Note: the PDK is modified. The flow below ran on ASAP7 with modified .lib files, in which the cells' delays, pin capacitances and power were randomly rescaled. The results are therefore not those of the original ASAP7. The other PDK files (.lef, .gds, wire RC) are unchanged.

File: src/rtl/div_sequencer.sv
// rtl/div_sequencer.sv - radix-2 restoring DIV/DIVU sequencer beside EXE; holds HI/LO results.
// Optional DIV_EARLY_EXIT_EN: skip the shift loop when |dividend| < |divisor|.
module div_sequencer #(
  parameter int DATA_W = 32
) (
  input  logic              clk,
  input  logic              rst,
  input  logic              div_req,
  input  logic              div_signed,
  input  logic [DATA_W-1:0] dividend,
  input  logic [DATA_W-1:0] divisor,
  input  logic              cancel,
  output logic              div_busy,
  output logic              div_done,
  output logic              hilo_we,
  output logic [DATA_W-1:0] quotient,
  output logic [DATA_W-1:0] remainder
);

  localparam int CNT_W = (DATA_W > 1) ? $clog2(DATA_W) : 1;

  typedef enum logic [1:0] {IDLE, RUN, FIX, DONE} state_t;

  state_t            state;
  logic [DATA_W-1:0] acc_a;
  logic [DATA_W-1:0] part_r;
  logic [DATA_W-1:0] abs_b;
  logic [DATA_W-1:0] quo_sh;
  logic [DATA_W-1:0] dividend_q;
  logic [CNT_W-1:0]  counter;
  logic              sign_q;
  logic              sign_r;
  logic              div_by_zero;
  logic              early;

  logic [DATA_W-1:0] abs_dividend;
  logic [DATA_W-1:0] abs_divisor;
  logic [DATA_W:0]   trial;
  logic              take;
  logic [DATA_W-1:0] next_p;
  logic              early_exit;

  assign abs_dividend = (div_signed && dividend[DATA_W-1]) ? -dividend : dividend;
  assign abs_divisor  = (div_signed && divisor[DATA_W-1])  ? -divisor  : divisor;

  // Trial value keeps one extra bit: 2*P+1 can exceed DATA_W bits when |divisor| > 2^(DATA_W-1).
  assign trial  = {part_r, acc_a[DATA_W-1]};
  assign take   = (trial >= {1'b0, abs_b});
  assign next_p = take ? (trial[DATA_W-1:0] - abs_b) : trial[DATA_W-1:0];

`ifdef DIV_EARLY_EXIT_EN
  assign early_exit = (abs_dividend < abs_divisor) && (divisor != '0);
`else
  assign early_exit = 1'b0;
`endif

  always_ff @(posedge clk) begin
    if (rst) begin
      state       <= IDLE;
      div_busy    <= 1'b0;
      div_done    <= 1'b0;
      hilo_we     <= 1'b0;
      quotient    <= '0;
      remainder   <= '0;
      counter     <= '0;
      acc_a       <= '0;
      part_r      <= '0;
      abs_b       <= '0;
      quo_sh      <= '0;
      dividend_q  <= '0;
      sign_q      <= 1'b0;
      sign_r      <= 1'b0;
      div_by_zero <= 1'b0;
      early       <= 1'b0;
    end else if (cancel) begin
      state    <= IDLE;
      div_busy <= 1'b0;
      div_done <= 1'b0;
      hilo_we  <= 1'b0;
    end else begin
      case (state)
        IDLE, DONE: begin
          div_done <= 1'b0;
          hilo_we  <= 1'b0;
          if (div_req) begin
            acc_a       <= abs_dividend;
            abs_b       <= abs_divisor;
            part_r      <= '0;
            quo_sh      <= '0;
            dividend_q  <= dividend;
            sign_q      <= div_signed & (dividend[DATA_W-1] ^ divisor[DATA_W-1]);
            sign_r      <= div_signed & dividend[DATA_W-1];
            div_by_zero <= (divisor == '0);
            early       <= early_exit;
            counter     <= CNT_W'(DATA_W - 1);
            div_busy    <= 1'b1;
            state       <= early_exit ? FIX : RUN;
          end else begin
            div_busy <= 1'b0;
            state    <= IDLE;
          end
        end
        RUN: begin
          acc_a  <= {acc_a[DATA_W-2:0], 1'b0};
          part_r <= next_p;
          quo_sh <= {quo_sh[DATA_W-2:0], take};
          if (counter == '0) begin
            state <= FIX;
          end else begin
            counter <= counter - 1'b1;
          end
        end
        FIX: begin
          // Divide-by-zero bypasses sign fixup: the loop leaves |dividend| in P.
          if (div_by_zero) begin
            quotient  <= '1;
            remainder <= dividend_q;
          end else if (early) begin
            quotient  <= '0;
            remainder <= dividend_q;
          end else begin
            quotient  <= sign_q ? -quo_sh : quo_sh;
            remainder <= sign_r ? -part_r : part_r;
          end
          div_busy <= 1'b0;
          div_done <= 1'b1;
          hilo_we  <= 1'b1;
          state    <= DONE;
        end
        default: begin
          state    <= IDLE;
          div_busy <= 1'b0;
          div_done <= 1'b0;
          hilo_we  <= 1'b0;
        end
      endcase
    end
  end

endmodule

File: config.mk
export PLATFORM = asap7
export DESIGN_NAME = div_sequencer
export DESIGN_NICKNAME = d
export VERILOG_FILES = /design/src/rtl/div_sequencer.sv
export SDC_FILE = /design/constraint.sdc
export NUM_CORES = 1
export LEC_CHECK = 0
export ABC_AREA = 1
export BC_NLDM_LIB_FILES = /design/modified/asap7sc7p5t_AO_RVT_FF_nldm_211120.lib /design/modified/asap7sc7p5t_INVBUF_RVT_FF_nldm_220122.lib /design/modified/asap7sc7p5t_OA_RVT_FF_nldm_211120.lib /design/modified/asap7sc7p5t_SIMPLE_RVT_FF_nldm_211120.lib /design/modified/asap7sc7p5t_SEQ_RVT_FF_nldm_220123.lib
export BUFFER_PORTS_ARGS = -buffer_cell BUFx2_ASAP7_75t_R
export CAP_MARGIN = 40
export CORE_UTILIZATION = 30
export CORNER = BC
export CTS_BUF_LIST = BUFx8_ASAP7_75t_R
export DETAILED_ROUTE_END_ITERATION = 10
export HOLD_SLACK_MARGIN = 3.0
export PLACE_DENSITY = 0.51
export SLEW_MARGIN = 15
export SYNTH_ARGS = -nofsm -noshare
export SYNTH_HDL_FRONTEND = slang
export SYNTH_SLANG_ARGS = --single-unit
File: constraint.sdc
# times in ps, capacitances in fF
create_clock -name clk -period 565 [get_ports clk]
set_input_delay 28.25 -clock clk [delete_from_list [all_inputs] [get_ports clk]]
set_output_delay 28.25 -clock clk [all_outputs]
set_load 0.5 [all_outputs]
File: asap7_excerpts/config.mk
# Excerpt of asap7/config.mk
# The design's config.mk overrides what is set with ?=.
export DONT_USE_CELLS          = *x1p*_ASAP7* *xp*_ASAP7*
export DONT_USE_CELLS          += SDF* ICG*
export PLACE_DENSITY ?= 0.60
export MIN_ROUTING_LAYER       ?= M2
export MIN_CLK_ROUTING_LAYER   ?= M4
export MAX_ROUTING_LAYER       ?= M7
File: asap7_excerpts/tech.lef
# Excerpt of asap7/lef/asap7_tech_1x_201209.lef
LAYER M2
  TYPE ROUTING ;
  DIRECTION HORIZONTAL ;
  WIDTH 0.018 ;
  PITCH 0.045 0.036 ;
END M2
LAYER M3
  TYPE ROUTING ;
  DIRECTION VERTICAL ;
  PITCH 0.036 ;
  WIDTH 0.018 ;
END M3
LAYER M4
  TYPE ROUTING ;
  DIRECTION HORIZONTAL ;
  PITCH 0.048 ;
  WIDTH 0.024 ;
END M4
LAYER M5
  TYPE ROUTING ;
  DIRECTION VERTICAL ;
  PITCH 0.048 ;
  WIDTH 0.024 ;
END M5
LAYER M6
  TYPE ROUTING ;
  DIRECTION HORIZONTAL ;
  PITCH 0.064 ;
  WIDTH 0.032 ;
END M6
LAYER M7
  TYPE ROUTING ;
  DIRECTION VERTICAL ;
  PITCH 0.064 ;
  WIDTH 0.032 ;
  TYPE ROUTING ;
  DIRECTION VERTICAL ;
END M7
# Excerpt of asap7/lef/asap7sc7p5t_28_R_1x_220121a.lef
SITE asap7sc7p5t
  CLASS CORE ;
  SIZE 0.054 BY 0.270 ;
END asap7sc7p5t
File: asap7_excerpts/setRC.tcl
# Excerpt of asap7/setRC.tcl
# kohm/um and fF/um, for estimates until the routed wires are extracted.
set_layer_rc -layer M2 -resistance 4.62311E-02 -capacitance 1.84542E-01
set_layer_rc -layer M3 -resistance 3.63251E-02 -capacitance 1.53955E-01
set_layer_rc -layer M4 -resistance 2.03083E-02 -capacitance 1.89434E-01
set_layer_rc -layer M5 -resistance 1.93005E-02 -capacitance 1.71593E-01
set_layer_rc -layer M6 -resistance 1.18619E-02 -capacitance 1.76146E-01
set_layer_rc -layer M7 -resistance 1.25311E-02 -capacitance 1.47030E-01
set_wire_rc -signal -resistance 3.23151E-02 -capacitance 1.73323E-01
set_wire_rc -clock -resistance 5.13971E-02 -capacitance 1.44549E-01
File: asap7_excerpts/modified/cells.lib
/* modified .lib: these are not the original PDK's values */
/* Excerpt of the modified library that the flow read. Cells: for some kinds of gate, the type with
   the most total area after synthesis of the first run. It also covers part of the worst setup path
   after layout of the first run. Some of that path's arcs have their delay table, with only the
   index points near the path's slews and loads. Further tables are examples, with their first few
   index points only. All files have the units and conditions of the first. Everything else is left
   out. */
/* /design/modified/asap7sc7p5t_AO_RVT_FF_nldm_211120.lib (modified) */
library (asap7sc7p5t_AO_RVT_FF_nldm_211120) {
  delay_model : table_lookup;
  capacitive_load_unit (1,ff);
  leakage_power_unit : "1pW";
  time_unit : "1ps";
  voltage_unit : "1V";
  nom_voltage : 0.77;
  lu_table_template (delay_template_7x7_x1) {
    variable_1 : input_net_transition;
    variable_2 : total_output_net_capacitance;
  }
  power_lut_template (power_template_7x7_x1) {
    variable_1 : input_transition_time;
    variable_2 : total_output_net_capacitance;
  }
  cell (AO21x1_ASAP7_75t_R) {
    area : 0.08748;
    pin (Y) {
      direction : output;
      function : "(A1 * A2) + (B)";
      max_capacitance : 46.08;
      timing () {
        related_pin : "A1";
        timing_sense : positive_unate;
        timing_type : combinational;
        cell_fall (delay_template_7x7_x1) {
          index_1 ("5, 10");
          index_2 ("0.72, 1.44, 2.88");
          values ( \
            "16.3957, 18.9073, 23.2577", \
            "18.112, 20.6221, 24.9782" \
          );
        }
      }
    }
    pin (A1) {
      direction : input;
      capacitance : 0.545607;
      rise_capacitance : 0.545607;
      fall_capacitance : 0.538205;
    }
    pin (A2) {
      direction : input;
      capacitance : 0.558072;
      rise_capacitance : 0.558072;
      fall_capacitance : 0.557921;
    }
    pin (B) {
      direction : input;
      capacitance : 0.558327;
      rise_capacitance : 0.5516;
      fall_capacitance : 0.558327;
    }
  }
  cell (AOI21x1_ASAP7_75t_R) {
    area : 0.11664;
    leakage_power () {
      value : 57.3627;
    }
    pin (Y) {
      direction : output;
      function : "(!A1 * !B) + (!A2 * !B)";
      max_capacitance : 23.04;
      timing () {
        related_pin : "A2";
        timing_sense : negative_unate;
        timing_type : combinational;
        cell_rise (delay_template_7x7_x1) {
          index_1 ("5, 10");
          index_2 ("0.36, 0.72");
          values ( \
            "7.6119, 8.71234", \
            "8.93038, 10.0918" \
          );
        }
      }
      internal_power () {
        related_pin : "B";
        when : "(!A1 * !A2)";
        rise_power (power_template_7x7_x1) {
          index_1 ("5, 10");
          index_2 ("0.36, 0.72, 1.44");
          values ( \
            "0.17864, 0.18127, 0.184004", \
            "0.175634, 0.177093, 0.179667" \
          );
        }
      }
    }
    pin (A1) {
      direction : input;
      capacitance : 1.09102;
      rise_capacitance : 1.07649;
      fall_capacitance : 1.09102;
    }
    pin (A2) {
      direction : input;
      capacitance : 0.958998;
      rise_capacitance : 0.958179;
      fall_capacitance : 0.958998;
    }
    pin (B) {
      direction : input;
      capacitance : 1.09263;
      rise_capacitance : 1.09263;
      fall_capacitance : 1.09043;
    }
  }
}
/* /design/modified/asap7sc7p5t_INVBUF_RVT_FF_nldm_220122.lib (modified) */
library (asap7sc7p5t_INVBUF_RVT_FF_nldm_211120) {
  lu_table_template (delay_template_7x7_x1) {
    variable_1 : input_net_transition;
    variable_2 : total_output_net_capacitance;
  }
  cell (BUFx2_ASAP7_75t_R) {
    area : 0.0729;
    leakage_power () {
      value : 73.9318;
    }
    pin (Y) {
      direction : output;
      function : "A";
      max_capacitance : 92.16;
    }
    pin (A) {
      direction : input;
      capacitance : 0.41547;
      rise_capacitance : 0.41547;
      fall_capacitance : 0.415228;
    }
  }
  cell (BUFx3_ASAP7_75t_R) {
    area : 0.08748;
    pin (Y) {
      direction : output;
      function : "A";
      max_capacitance : 92.16;
      timing () {
        related_pin : "A";
        timing_sense : positive_unate;
        timing_type : combinational;
        cell_rise (delay_template_7x7_x1) {
          index_1 ("80, 160");
          index_2 ("23.04, 46.08");
          values ( \
            "49.8949, 72.7662", \
            "56.7329, 79.7007" \
          );
        }
      }
    }
    pin (A) {
      direction : input;
      capacitance : 0.499329;
      rise_capacitance : 0.499224;
      fall_capacitance : 0.499329;
    }
  }
  cell (INVx1_ASAP7_75t_R) {
    area : 0.04374;
    leakage_power () {
      value : 19.2436;
    }
    pin (Y) {
      direction : output;
      function : "!A";
      max_capacitance : 46.08;
      timing () {
        related_pin : "A";
        timing_sense : negative_unate;
        timing_type : combinational;
        cell_fall (delay_template_7x7_x1) {
          index_1 ("5, 10, 20, 40, 80, 160");
          index_2 ("1.44, 2.88, 5.76, 11.52, 23.04, 46.08");
          values ( \
            "8.03728, 12.259, 20.663, 37.4284, 70.9001, 137.917", \
            "10.0003, 14.3258, 22.648, 39.3822, 72.8487, 139.818", \
            "12.8019, 18.0922, 26.774, 43.3886, 76.9051, 143.869", \
            "16.401, 23.5548, 34.3349, 51.5427, 85.0145, 151.863", \
            "20.8215, 30.2665, 44.8899, 66.8241, 100.947, 168.42", \
            "25.9622, 38.6353, 57.7631, 87.4924, 131.86, 200.736" \
          );
        }
      }
    }
    pin (A) {
      direction : input;
      capacitance : 0.492276;
      rise_capacitance : 0.492248;
      fall_capacitance : 0.492276;
    }
  }
}
/* /design/modified/asap7sc7p5t_OA_RVT_FF_nldm_211120.lib (modified) */
library (asap7sc7p5t_OA_RVT_FF_nldm_211120) {
  lu_table_template (delay_template_7x7_x1) {
    variable_1 : input_net_transition;
    variable_2 : total_output_net_capacitance;
  }
  cell (OA21x2_ASAP7_75t_R) {
    area : 0.10206;
    leakage_power () {
      value : 101.818;
    }
    pin (Y) {
      direction : output;
      function : "(A1 * B) + (A2 * B)";
      max_capacitance : 92.16;
      timing () {
        related_pin : "A1";
        timing_sense : positive_unate;
        timing_type : combinational;
        cell_rise (delay_template_7x7_x1) {
          index_1 ("5, 10, 20");
          index_2 ("1.44, 2.88, 5.76");
          values ( \
            "17.9893, 20.9, 25.8856", \
            "19.6702, 22.5816, 27.5634", \
            "22.893, 25.7744, 30.746" \
          );
        }
      }
    }
    pin (A1) {
      direction : input;
      capacitance : 0.630724;
      rise_capacitance : 0.622322;
      fall_capacitance : 0.630724;
    }
    pin (A2) {
      direction : input;
      capacitance : 0.66146;
      rise_capacitance : 0.66146;
      fall_capacitance : 0.661389;
    }
    pin (B) {
      direction : input;
      capacitance : 0.649047;
      rise_capacitance : 0.649047;
      fall_capacitance : 0.641837;
    }
  }
}
/* /design/modified/asap7sc7p5t_SIMPLE_RVT_FF_nldm_211120.lib (modified) */
library (asap7sc7p5t_SIMPLE_RVT_FF_nldm_250407) {
  lu_table_template (delay_template_7x7) {
    variable_1 : input_net_transition;
    variable_2 : total_output_net_capacitance;
  }
  power_lut_template (power_template_7x7) {
    variable_1 : input_transition_time;
    variable_2 : total_output_net_capacitance;
  }
  cell (AND2x2_ASAP7_75t_R) {
    area : 0.08748;
    cell_leakage_power : 76.7672;
    leakage_power () {
      value : 76.7672;
    }
    pin (Y) {
      direction : output;
      function : "(A * B)";
      max_capacitance : 92.16;
      timing () {
        related_pin : "B";
        timing_sense : positive_unate;
        timing_type : combinational;
        cell_fall (delay_template_7x7) {
          index_1 ("80, 160, 320");
          index_2 ("1.44, 2.88");
          values ( \
            "29.1648, 31.6156", \
            "38.5294, 41.286", \
            "52.3224, 55.3769" \
          );
        }
      }
    }
    pin (A) {
      direction : input;
      capacitance : 0.452422;
      rise_capacitance : 0.452422;
      fall_capacitance : 0.443389;
    }
    pin (B) {
      direction : input;
      capacitance : 0.461609;
      rise_capacitance : 0.460911;
      fall_capacitance : 0.461609;
    }
  }
  cell (FAx1_ASAP7_75t_R) {
    area : 0.20412;
    cell_leakage_power : 71.2607;
    leakage_power () {
      value : 71.2607;
    }
    pin (CON) {
      direction : output;
      function : "(!A * !B) + (!A * !CI) + (!B * !CI)";
      max_capacitance : 46.08;
      timing () {
        related_pin : "A";
        timing_sense : negative_unate;
        timing_type : combinational;
        cell_rise (delay_template_7x7) {
          index_1 ("5, 10");
          index_2 ("0.72, 1.44, 2.88");
          values ( \
            "21.631, 27.452, 38.9662", \
            "23.7166, 29.5572, 41.1055" \
          );
        }
      }
    }
    pin (SN) {
      direction : output;
      function : "(A * B * !CI) + (A * !B * CI) + (!A * B * CI) + (!A * !B * !CI)";
      max_capacitance : 46.08;
    }
    pin (A) {
      direction : input;
      capacitance : 1.67549;
      rise_capacitance : 1.67549;
      fall_capacitance : 1.67395;
    }
    pin (B) {
      direction : input;
      capacitance : 1.83842;
      rise_capacitance : 1.83574;
      fall_capacitance : 1.83842;
    }
    pin (CI) {
      direction : input;
      capacitance : 1.35406;
      rise_capacitance : 1.35221;
      fall_capacitance : 1.35406;
    }
  }
  cell (NAND2x1_ASAP7_75t_R) {
    area : 0.08748;
    cell_leakage_power : 56.9578;
    leakage_power () {
      value : 56.9578;
    }
    pin (Y) {
      direction : output;
      function : "(!A) + (!B)";
      max_capacitance : 46.08;
      timing () {
        related_pin : "A";
        timing_sense : negative_unate;
        timing_type : combinational;
        cell_rise (delay_template_7x7) {
          index_1 ("5, 10");
          index_2 ("0.72, 1.44, 2.88");
          values ( \
            "6.9019, 8.68391, 12.1479", \
            "8.36064, 10.1533, 13.6409" \
          );
        }
      }
      internal_power () {
        related_pin : "B";
        rise_power (power_template_7x7) {
          index_1 ("5, 10, 20");
          index_2 ("0.72, 1.44");
          values ( \
            "0.186474, 0.203877", \
            "0.170076, 0.185174", \
            "0.164278, 0.17331" \
          );
        }
      }
    }
    pin (A) {
      direction : input;
      capacitance : 0.820025;
      rise_capacitance : 0.820025;
      fall_capacitance : 0.794436;
    }
    pin (B) {
      direction : input;
      capacitance : 0.821218;
      rise_capacitance : 0.819994;
      fall_capacitance : 0.821218;
    }
  }
  cell (NOR2x1_ASAP7_75t_R) {
    area : 0.08748;
    cell_leakage_power : 23.3952;
    leakage_power () {
      value : 23.3952;
    }
    pin (Y) {
      direction : output;
      function : "(!A * !B)";
      max_capacitance : 46.08;
      timing () {
        related_pin : "B";
        timing_sense : negative_unate;
        timing_type : combinational;
        cell_rise (delay_template_7x7) {
          index_1 ("10, 20");
          index_2 ("5.76, 11.52, 23.04, 46.08");
          values ( \
            "22.1512, 37.9483, 69.4498, 132.381", \
            "25.5321, 41.3604, 72.897, 135.865" \
          );
        }
      }
    }
    pin (A) {
      direction : input;
      capacitance : 0.838869;
      rise_capacitance : 0.810618;
      fall_capacitance : 0.838869;
    }
    pin (B) {
      direction : input;
      capacitance : 0.850226;
      rise_capacitance : 0.850226;
      fall_capacitance : 0.848717;
    }
  }
  cell (OR2x2_ASAP7_75t_R) {
    area : 0.08748;
    cell_leakage_power : 59.8074;
    leakage_power () {
      value : 59.8074;
    }
    pin (Y) {
      direction : output;
      function : "(A) + (B)";
      max_capacitance : 92.16;
      timing () {
        related_pin : "A";
        timing_sense : positive_unate;
        timing_type : combinational;
        cell_rise (delay_template_7x7) {
          index_1 ("5, 10, 20");
          index_2 ("1.44, 2.88");
          values ( \
            "21.7112, 25.2913", \
            "24.0835, 27.6543", \
            "28.5546, 32.1252" \
          );
        }
      }
    }
    pin (A) {
      direction : input;
      capacitance : 0.407624;
      rise_capacitance : 0.398673;
      fall_capacitance : 0.407624;
    }
    pin (B) {
      direction : input;
      capacitance : 0.40615;
      rise_capacitance : 0.40615;
      fall_capacitance : 0.405744;
    }
  }
  cell (XOR2x2_ASAP7_75t_R) {
    area : 0.16038;
    cell_leakage_power : 70.974;
    leakage_power () {
      value : 70.974;
    }
    pin (Y) {
      direction : output;
      function : "(A * !B) + (!A * B)";
      max_capacitance : 92.16;
      timing () {
        related_pin : "A";
        timing_sense : non_unate;
        timing_type : combinational;
        cell_rise (delay_template_7x7) {
          index_1 ("5, 10, 20");
          index_2 ("1.44, 2.88");
          values ( \
            "19.0114, 21.1391", \
            "20.2191, 22.3502", \
            "22.3193, 24.4522" \
          );
        }
      }
    }
    pin (A) {
      direction : input;
      capacitance : 0.876327;
      rise_capacitance : 0.808473;
      fall_capacitance : 0.876327;
    }
    pin (B) {
      direction : input;
      capacitance : 0.951931;
      rise_capacitance : 0.951931;
      fall_capacitance : 0.946176;
    }
  }
}
/* /design/modified/asap7sc7p5t_SEQ_RVT_FF_nldm_220123.lib (modified) */
library (asap7sc7p5t_SEQ_RVT_FF_nldm_220123) {
  lu_table_template (delay_template_7x7) {
    variable_1 : input_net_transition;
    variable_2 : total_output_net_capacitance;
  }
  power_lut_template (passive_power_template_7x1) {
    variable_1 : input_transition_time;
  }
  cell (DFFHQNx1_ASAP7_75t_R) {
    area : 0.2916;
    leakage_power () {
      value : 82.8839;
    }
    pin (QN) {
      direction : output;
      function : "IQN";
      max_capacitance : 46.08;
      timing () {
        related_pin : "CLK";
        timing_sense : non_unate;
        timing_type : rising_edge;
        cell_rise (delay_template_7x7) {
          index_1 ("10, 20");
          index_2 ("0.72, 1.44");
          values ( \
            "35.6811, 39.0055", \
            "38.2706, 41.6373" \
          );
        }
      }
    }
    pin (CLK) {
      direction : input;
      capacitance : 0.360187;
      rise_capacitance : 0.35704;
      fall_capacitance : 0.360187;
      internal_power () {
        when : "(!D * !QN)";
        fall_power (passive_power_template_7x1) {
          index_1 ("5, 10");
          values ( \
            "0.386867, 0.383744" \
          );
        }
      }
    }
    pin (D) {
      direction : input;
      capacitance : 0.428731;
      rise_capacitance : 0.428731;
      fall_capacitance : 0.427287;
    }
    ff (IQN,IQNN) {
      clocked_on : "CLK";
      next_state : "!D";
    }
  }
}
(results with the modified .lib)
The excerpt's cells in the synthesized netlist of the first run.
Cells by type: DFFHQNx1 (number 236, area 68.818 um^2); NAND2x1 (number 387, area 33.855 um^2); AOI21x1 (number 181, area 21.112 um^2); AO21x1 (number 225, area 19.683 um^2); OA21x2 (number 132, area 13.472 um^2); XOR2x2 (number 81, area 12.991 um^2); INVx1 (number 286, area 12.510 um^2); NOR2x1 (number 114, area 9.973 um^2); BUFx2 (number 98, area 7.144 um^2); AND2x2 (number 78, area 6.823 um^2); BUFx3 (number 7, area 0.612 um^2); OR2x2 (number 5, area 0.437 um^2); FAx1 (number 1, area 0.204 um^2); other types (27) (number 414, area 56.614 um^2); all cells (number 2245, area 264.248 um^2).

Cell delays on the worst setup path of the routed design of the first run. With extracted wires. A load is pins plus wire; the timer also models wire resistance, so a delay can differ from the table's value at that load.

Path type: register -> register. Launch clock arrival: 66.2 ps.

Arc by arc: DFFHQNx1 (timing arc CLK -> QN, transitions rise -> rise, input wire delay 0.0 ps, input transition 10.6 ps, load capacitance 0.56 fF, arc delay 35.1 ps, arrival at the output 101.3 ps); INVx1 (timing arc A -> Y, transitions rise -> fall, input wire delay 0.0 ps, input transition 11.4 ps, load capacitance 2.07 fF, arc delay 12.2 ps, arrival at the output 113.6 ps); NOR2x1 (timing arc B -> Y, transitions fall -> rise, input wire delay 0.1 ps, input transition 16.5 ps, load capacitance 17.09 fF, arc delay 53.4 ps, arrival at the output 167.1 ps); BUFx3 (timing arc A -> Y, transitions rise -> rise, input wire delay 4.9 ps, input transition 115.9 ps, load capacitance 24.46 fF, arc delay 50.7 ps, arrival at the output 222.7 ps); INVx1 (timing arc A -> Y, transitions rise -> fall, input wire delay 7.0 ps, input transition 67.7 ps, load capacitance 24.48 fF, arc delay 97.5 ps, arrival at the output 327.2 ps); AND2x2 (timing arc B -> Y, transitions fall -> fall, input wire delay 3.3 ps, input transition 171.2 ps, load capacitance 0.68 fF, arc delay 38.0 ps, arrival at the output 368.6 ps); AO21x1 (timing arc A1 -> Y, transitions fall -> fall, input wire delay 0.1 ps, input transition 9.9 ps, load capacitance 1.00 fF, arc delay 19.0 ps, arrival at the output 387.7 ps); AOI21x1 (timing arc A2 -> Y, transitions fall -> rise, input wire delay 0.0 ps, input transition 9.8 ps, load capacitance 0.51 fF, arc delay 9.3 ps, arrival at the output 397.1 ps).

Data arrival time: 397.1 ps. Data required time: 616.9 ps. Path slack: 219.8 ps.

(results with the modified .lib)
==> flow_metrics.tcl, run 1 <==
set metrics [dict create \
    fp.dieH_um 31.7 \
    setup_viol 0 \
    rows 109 \
    setup_tns_ps 0 \
    async_flop_share 0 \
    die_w_um 31.7 \
    detail_route.first_pass.iterations 4 \
    port-buffer-count 135 \
    globalplace.congestion 0.552 \
    synth_common_cells "NAND2x1 (387), INVx1 (286), DFFHQNx1 (236)" \
    post_drt_wl_per_cell_um 2.36 \
    multi_input_area_um2 168 \
    cp-end-kind "register" \
    synthCells 2245 \
    min_period_over_period 0.611 \
    nFillCells 4349 \
    arrival_ps 397 \
    synthTopCellsByArea "DFFHQNx1 (26%), NAND2x1 (13%), AOI21x1 (8.0%), AO21x1 (7.4%), OA21x2 (5.1%)" \
    leakagePower_nw 130 \
    hpwl_um 4700 \
    antenna_cells 0 \
    powerDensity_mw_per_mm2 3900 \
    routed_wl_um 6340 \
    crit_type "register to register" \
    synth_nets 2315 \
    startpoint "state[1]$_SDFFE_PP0P_" \
    synth_top_area_frac 0.260 \
    power_mw 1.11 \
    drt_iter0_markers 245 \
    clk_pin_slew_worst_paths_ps 11 \
    drc 0 \
    skew_ps 4.89 \
    nets 2456 \
    max_slew_margin 0.0522 \
    synth_area_um2 264 \
    finalHoldViolCount 0 \
    htree_levels 2 \
    grt-ovfl-total 0 \
    cts_made_buffers 36 \
    routed-via-count 18600 \
    syn_avg_cell_area_um2 0.118 \
    hold_buffers 96 \
    worstMarginPinSlew_ps 303 \
    area_growth_syn_to_layout_pct 8.00 \
    seqCellArea_um2 68.8 \
    rsz0062_at_grt "false" \
    ctsLongestPathBuffers 3 \
    cp-start-kind "register" \
    worst-r2r-cell-count 7 \
    clock_latency_ps 67 \
    r2r_end "acc_a[16]$_SDFFE_PP0P_" \
    holdCritPathClass "input pin to register" \
    cap_viol_max_count 0 \
    critPathMaxFanout 29 \
    ir_worst_vdd_mv 1.19 \
    drive_gt1_frac 0.295 \
    cts_tree "built" \
    ys_ff_latch 236 \
    postCtsSetupBuffers 0 \
    root_buffer "BUFx8" \
    synth_most_common_cell "NAND2x1" \
    ys_types 40 \
    cts_resized 0 \
    die-area_mm2 0.00100 \
    status "complete, no violations" \
    fmax_mhz 2900 \
    cp-endpoint "acc_a[16]$_SDFFE_PP0P_" \
    ant_nets 0 \
    synth-seq-area-share 0.260 \
    required_ps 617 \
    track_usage 0.0754 \
    grt_pass1_wl_um 9720 \
    ios 136 \
    grt_pass1_vias 17800 \
    vias_per_cell 6.92 \
    clock_sinks 236 \
    core_area_um2 872 \
    grt_max_degree 72 \
    initial_core_util 0.303 \
    r2r_slack_ps 220 \
    synth_warnings 1 \
    yosys.area.top_type "DFFHQNx1" \
    ys.flop_type "DFFHQNx1" \
    r2r_start "state[1]$_SDFFE_PP0P_" \
    fin_crit_ps 345 \
    slew_violations 0 \
]
-- cells by family after synthesis --
kind of cell	share of synthesized area
AOI/OAI and AO/OA	0.254
xor gates and xnor gates	0.0875
adders and majority gates	0.000772
buffers and inverters	0.104
DFF	0.260
and+or+nand+nor	0.293
-- per-stage QoR --
| step | std cells | area (um2) | utilization | setup slack (ps) | hold WS [ps] |
|---|---|---|---|---|---|
| 4_1_cts | 2683 | 285 | 0.327 | 223 | 3.29 |
| 6_report | 2683 | 285 | 0.327 | 220 | 8.56 |
| 2_1_floorplan | 2245 | 264 | - | 324 | 33.4 |
| 3_5_place_dp | 2525 | 270 | 0.309 | 224 | 36.0 |
| 5_1_grt | 2683 | 285 | 0.327 | 206 | 3.68 |
| 3_3_place_gp | 2524 | 269 | 0.309 | 222 | 35.7 |
-- flip-flops by register name, indices dropped and copies added, names as in the netlist, 2 cells and up --
name        count
counter         5
abs_b          32
acc_a          32
state           2
dividend_q     32
quo_sh         32
remainder      32
part_r         32
quotient       32
-- power breakdown --
group	internal, mW	switching (mW)
Combinational	0.137	0.207
Sequential	0.353	0.0185
Clock	0.197	0.198
Total	0.688	0.424
-- critical path, stage by stage, from the launching register on --
cell and delay, ps:
DFFHQNx1 35, INVx1 12, NOR2x1 53, BUFx3 51
INVx1 98, AND2x2 38, AO21x1 19, AOI21x1 9
-- metal layers --
metal | part of all wire | vias to the layer above | track usage | wire [um]
M7 | 0 | - | 0 | 0
M6 | 0 | 0 | 0 | 0
M5 | 0.029 | 0 | 0.0157 | 186
M4 | 0.057 | 169 | 0.0161 | 363
M3 | 0.48 | 625 | 0.154 | 3070
M2 | 0.43 | 10300 | 0.179 | 2720
M1 | - | 7433 | - | -
-- worst min path at each step --
| stage | cells past startpoint | start | slack (ps) | end |
|---|---|---|---|---|
| after floorplan | 2 | dividend[31] | 33 | acc_a[31]$_SDFFE_PP0P_ |
| after global placement | 1 | dividend_q[8]$_SDFFE_PP0P_ | 36 | dividend_q[8]$_SDFFE_PP0P_ |
| after detailed placement | 1 | dividend_q[20]$_SDFFE_PP0P_ | 36 | dividend_q[20]$_SDFFE_PP0P_ |
| after CTS | 3 | dividend[19] | 3 | dividend_q[19]$_SDFFE_PP0P_ |
| after global routing | 3 | dividend[19] | 4 | dividend_q[19]$_SDFFE_PP0P_ |
| final | 4 | divisor[8] | 9 | abs_b[8]$_SDFFE_PP0P_ |
-- cells in the final DEF, fill, tap and decap left out, drive strengths merged --
cell type and instances:
OA21 132, AOI211 3, NOR2 126, AND3 48, INV 317, NOR3 5
OAI21 57, AND5 3, XOR2 81, BUF 291, OR4 2, OA211 10
XNOR2 62, AND4 8, AOI221 1, OR3 5, OR2 5, AO21 225
NAND2 413, AND2 82, NAND3 83, AO22 31, AO221 2, AOI21 181
FA 1, DFFHQN 236
-- final cells by class --
cell class,count,area share
Clock buffer,44,0.0270
Clock inverter,18,0.00342
Inverter,299,0.0468
Multi-Input combinational cell,1566,0.589
Sequential cell,236,0.241
Tap cell,273,0.0279
Timing Repair Buffer,247,0.0652
No activity file was read; power rests on OpenSTA's default activity.
==> run 2, diff against run 1 <==
ABC_AREA = 0   (was 1)
PLACE_DENSITY = 0.52   (was 0.51)
clock period = 298 ps   (was 565 ps; I/O delays follow)
(results with the modified .lib)
==> flow_metrics.tcl, run 2 <==
set metrics [dict create \
    status "finished with violations" \
    violations "setup timing" \
    powerDensity_mw_per_mm2 7700 \
    clock_latency_ps 69 \
    synth_common_cells "DFFHQNx1 (236), BUFx2 (171), INVx1 (165)" \
    synth_nets 1891 \
    routed_wl_um 6540 \
    crit_type "register to register" \
    detail_route.first_pass.iterations 4 \
    nets 2279 \
    crit_top_cell "OR2x2" \
    min_period_over_period 1.07 \
    async_flop_share 0 \
    nFillCells 3692 \
    die-area_um2 878 \
    final_cell_mix "BUFx2 (262), DFFHQNx1 (234), BUFx3 (231)" \
    max_slew_margin 0.531 \
    cts_tree "built" \
    grt_pass1_vias 16600 \
    setup_viol 14 \
    setup_tns_ps -138 \
    worst-r2r-cell-count 12 \
    yosys.area.top_type "DFFHQNx1" \
    hpwl_um 4900 \
    die_w_um 29.6 \
    drt_iter0_markers 364 \
    r2r_slack_ps -19 \
    htree_levels 2 \
    timing.final.ws_setup_ps -19.5 \
    cts_made_buffers 36 \
    clock_sinks 236 \
    slowest_stage "MAJx2" \
    startpoint "abs_b[0]$_SDFFE_PP0P_" \
    placed_area_um2 256 \
    clk_pin_slew_worst_paths_ps 11 \
    skew_ps 4.98 \
    cap_viol_max_count 0 \
    whs_ps 7.90 \
    globalplace.congestion 0.592 \
    critPathMaxFanout 5 \
    required_ps 354 \
    synthTopCellsByArea "DFFHQNx1 (30%), XNOR2x2 (10%), OA211x2 (7.0%), BUFx2 (5.4%), AND2x2 (4.3%)" \
    area_growth_syn_to_layout_pct 21.2 \
    finalHoldViolCount 0 \
    cp-start-kind "register" \
    ctsLongestPathBuffers 3 \
    fin_crit_ps 317 \
    ys_ff_latch 236 \
    rsz0062_at_grt "true" \
    seqCellArea_um2 68.8 \
    synth_top_area_frac 0.300 \
    ant_nets 0 \
    ys.flop_type "DFFHQNx1" \
    initial_core_util 0.301 \
    grt-ovfl-total 0 \
    arrival_ps 374 \
    vias_per_cell 7.38 \
    cp-end-kind "register" \
    ir_worst_vdd_mv 2.79 \
    slowest_delay_ps 42 \
    root_buffer "BUFx8" \
    ys_types 36 \
    worstMarginPinSlew_ps 150 \
    core_area_um2 760 \
    track_usage 0.0883 \
    fmax_mhz 3150 \
    multi_input_area_um2 141 \
    r2r_start "abs_b[0]$_SDFFE_PP0P_" \
    post_drt_wl_per_cell_um 2.62 \
    drive_gt1_frac 0.538 \
    synth-seq-area-share 0.300 \
    synth_most_common_cell "DFFHQNx1" \
    synthCells 1821 \
    fp.dieH_um 29.6 \
    holdCritPathClass "input pin to register" \
    final_common_cell "BUFx2" \
    routed-via-count 18400 \
    rows 102 \
    syn_avg_cell_area_um2 0.126 \
    cp-endpoint "part_r[26]$_SDFFE_PP0P_" \
    ios 136 \
    grt_pass1_wl_um 9580 \
    drc 0 \
    fin_area_um2 278 \
    synth_area_um2 229 \
    synth_warnings 1 \
    leakagePower_nw 145 \
    antenna_cells 0 \
    grt_max_degree 54 \
    slew_violations 0 \
    port-buffer-count 135 \
    r2r_end "part_r[26]$_SDFFE_PP0P_" \
    cp_cell_sequence "INVx2, NAND2x1, FAx1, MAJx2, OA211x2, OR2x2, OA21x2, AOI211x1, BUFx6f, AO21x1, AND5x1, OR2x2" \
]
==> run 2: changes by cell type in the layout (fill, tap and decap cells not counted), moves of 45 or more <==
cell	before	now
INVx1	294	159
BUFx3	13	231
AO21x1	225	101
NOR2x1	114	42
AOI21x1	181	19
OR2x2	5	60
OR3x1	5	89
NAND2x1	387	98
XNOR2x2	49	146
OA211x2	10	137
XOR2x2	81	36
NAND3x1	83	3
OA21x2	132	78
==> run 2: final cells by class <==
class,instances,area share
Clock inverter,22,0.00562
Multi-Input combinational cell,1247,0.508
Inverter,165,0.0268
Clock buffer,43,0.0271
Tap cell,256,0.0269
Sequential cell,236,0.248
Timing Repair Buffer,523,0.157
==> run 2: through the flow <==
stage | utilization | worst slack (ps) | instances | total power [mW]
6_report | 0.365 | -19.5 | 2492 | 2.14
5_1_grt | 0.365 | -29.3 | 2492 | 2.23
4_1_cts | 0.363 | -21.6 | 2480 | 2.14
3_5_place_dp | 0.337 | -98.0 | 2276 | 1.34
3_3_place_gp | 0.337 | -95.1 | 2276 | 1.34
2_1_floorplan | - | -95.6 | 1821 | 1.20
==> run 2: per-layer routing <==
layer,wire [um],global-route usage
M4,495,0.0180
M7,0,0
M5,180,0.0182
M3,3140,0.178
M2,2720,0.214
M6,0,0
==> run 2: worst min path at each step <==
stage | from | to | depth (start not counted)
detailed placement | cancel | state[1]$_SDFFE_PP0P_ | 2
global placement | cancel | state[1]$_SDFFE_PP0P_ | 2
CTS | divisor[19] | abs_b[19]$_SDFFE_PP0P_ | 5
finish | divisor[31] | div_by_zero$_SDFFE_PP0P_ | 5
global route | dividend[18] | dividend_q[18]$_SDFFE_PP0P_ | 4
floorplan | cancel | state[1]$_SDFFE_PP0P_ | 1
==> run 2: cell families after synthesis <==
kind of cell / after synthesis / synth area share
compound gates: 516 / 0.268
flops: 236 / 0.300
simple gates: 536 / 0.210
fa+ha+maj: 13 / 0.00776
buf+inv: 338 / 0.0867
xor+xnor: 182 / 0.127
==> run 2: repair_timing <==
action                                 CTS  global route
cloned                                   1             1
setup buffers                            6            11
setup endpoints to repair               29            37
pin swaps                               24            30
endpoints found under the hold margin   94             2
resized for setup                        9            24
hold buffers                           132             2
==> run 2: critical path: cells and delay by family, from the launching register on <==
family,cells,cell delay [ps]
buf+inv,2,27
fa+ha+maj,2,71
compound gates,4,81
flops,1,40
simple gates,4,83
==> run 2: report_power, final <==
| group | internal, mW | total (mW) | switching [mW] |
|---|---|---|---|
| logic | 0.319 | 0.648 | 0.328 |
| registers | 0.676 | 0.718 | 0.0418 |
| clock network | 0.371 | 0.772 | 0.401 |
| total | 1.37 | 2.14 | 0.771 |
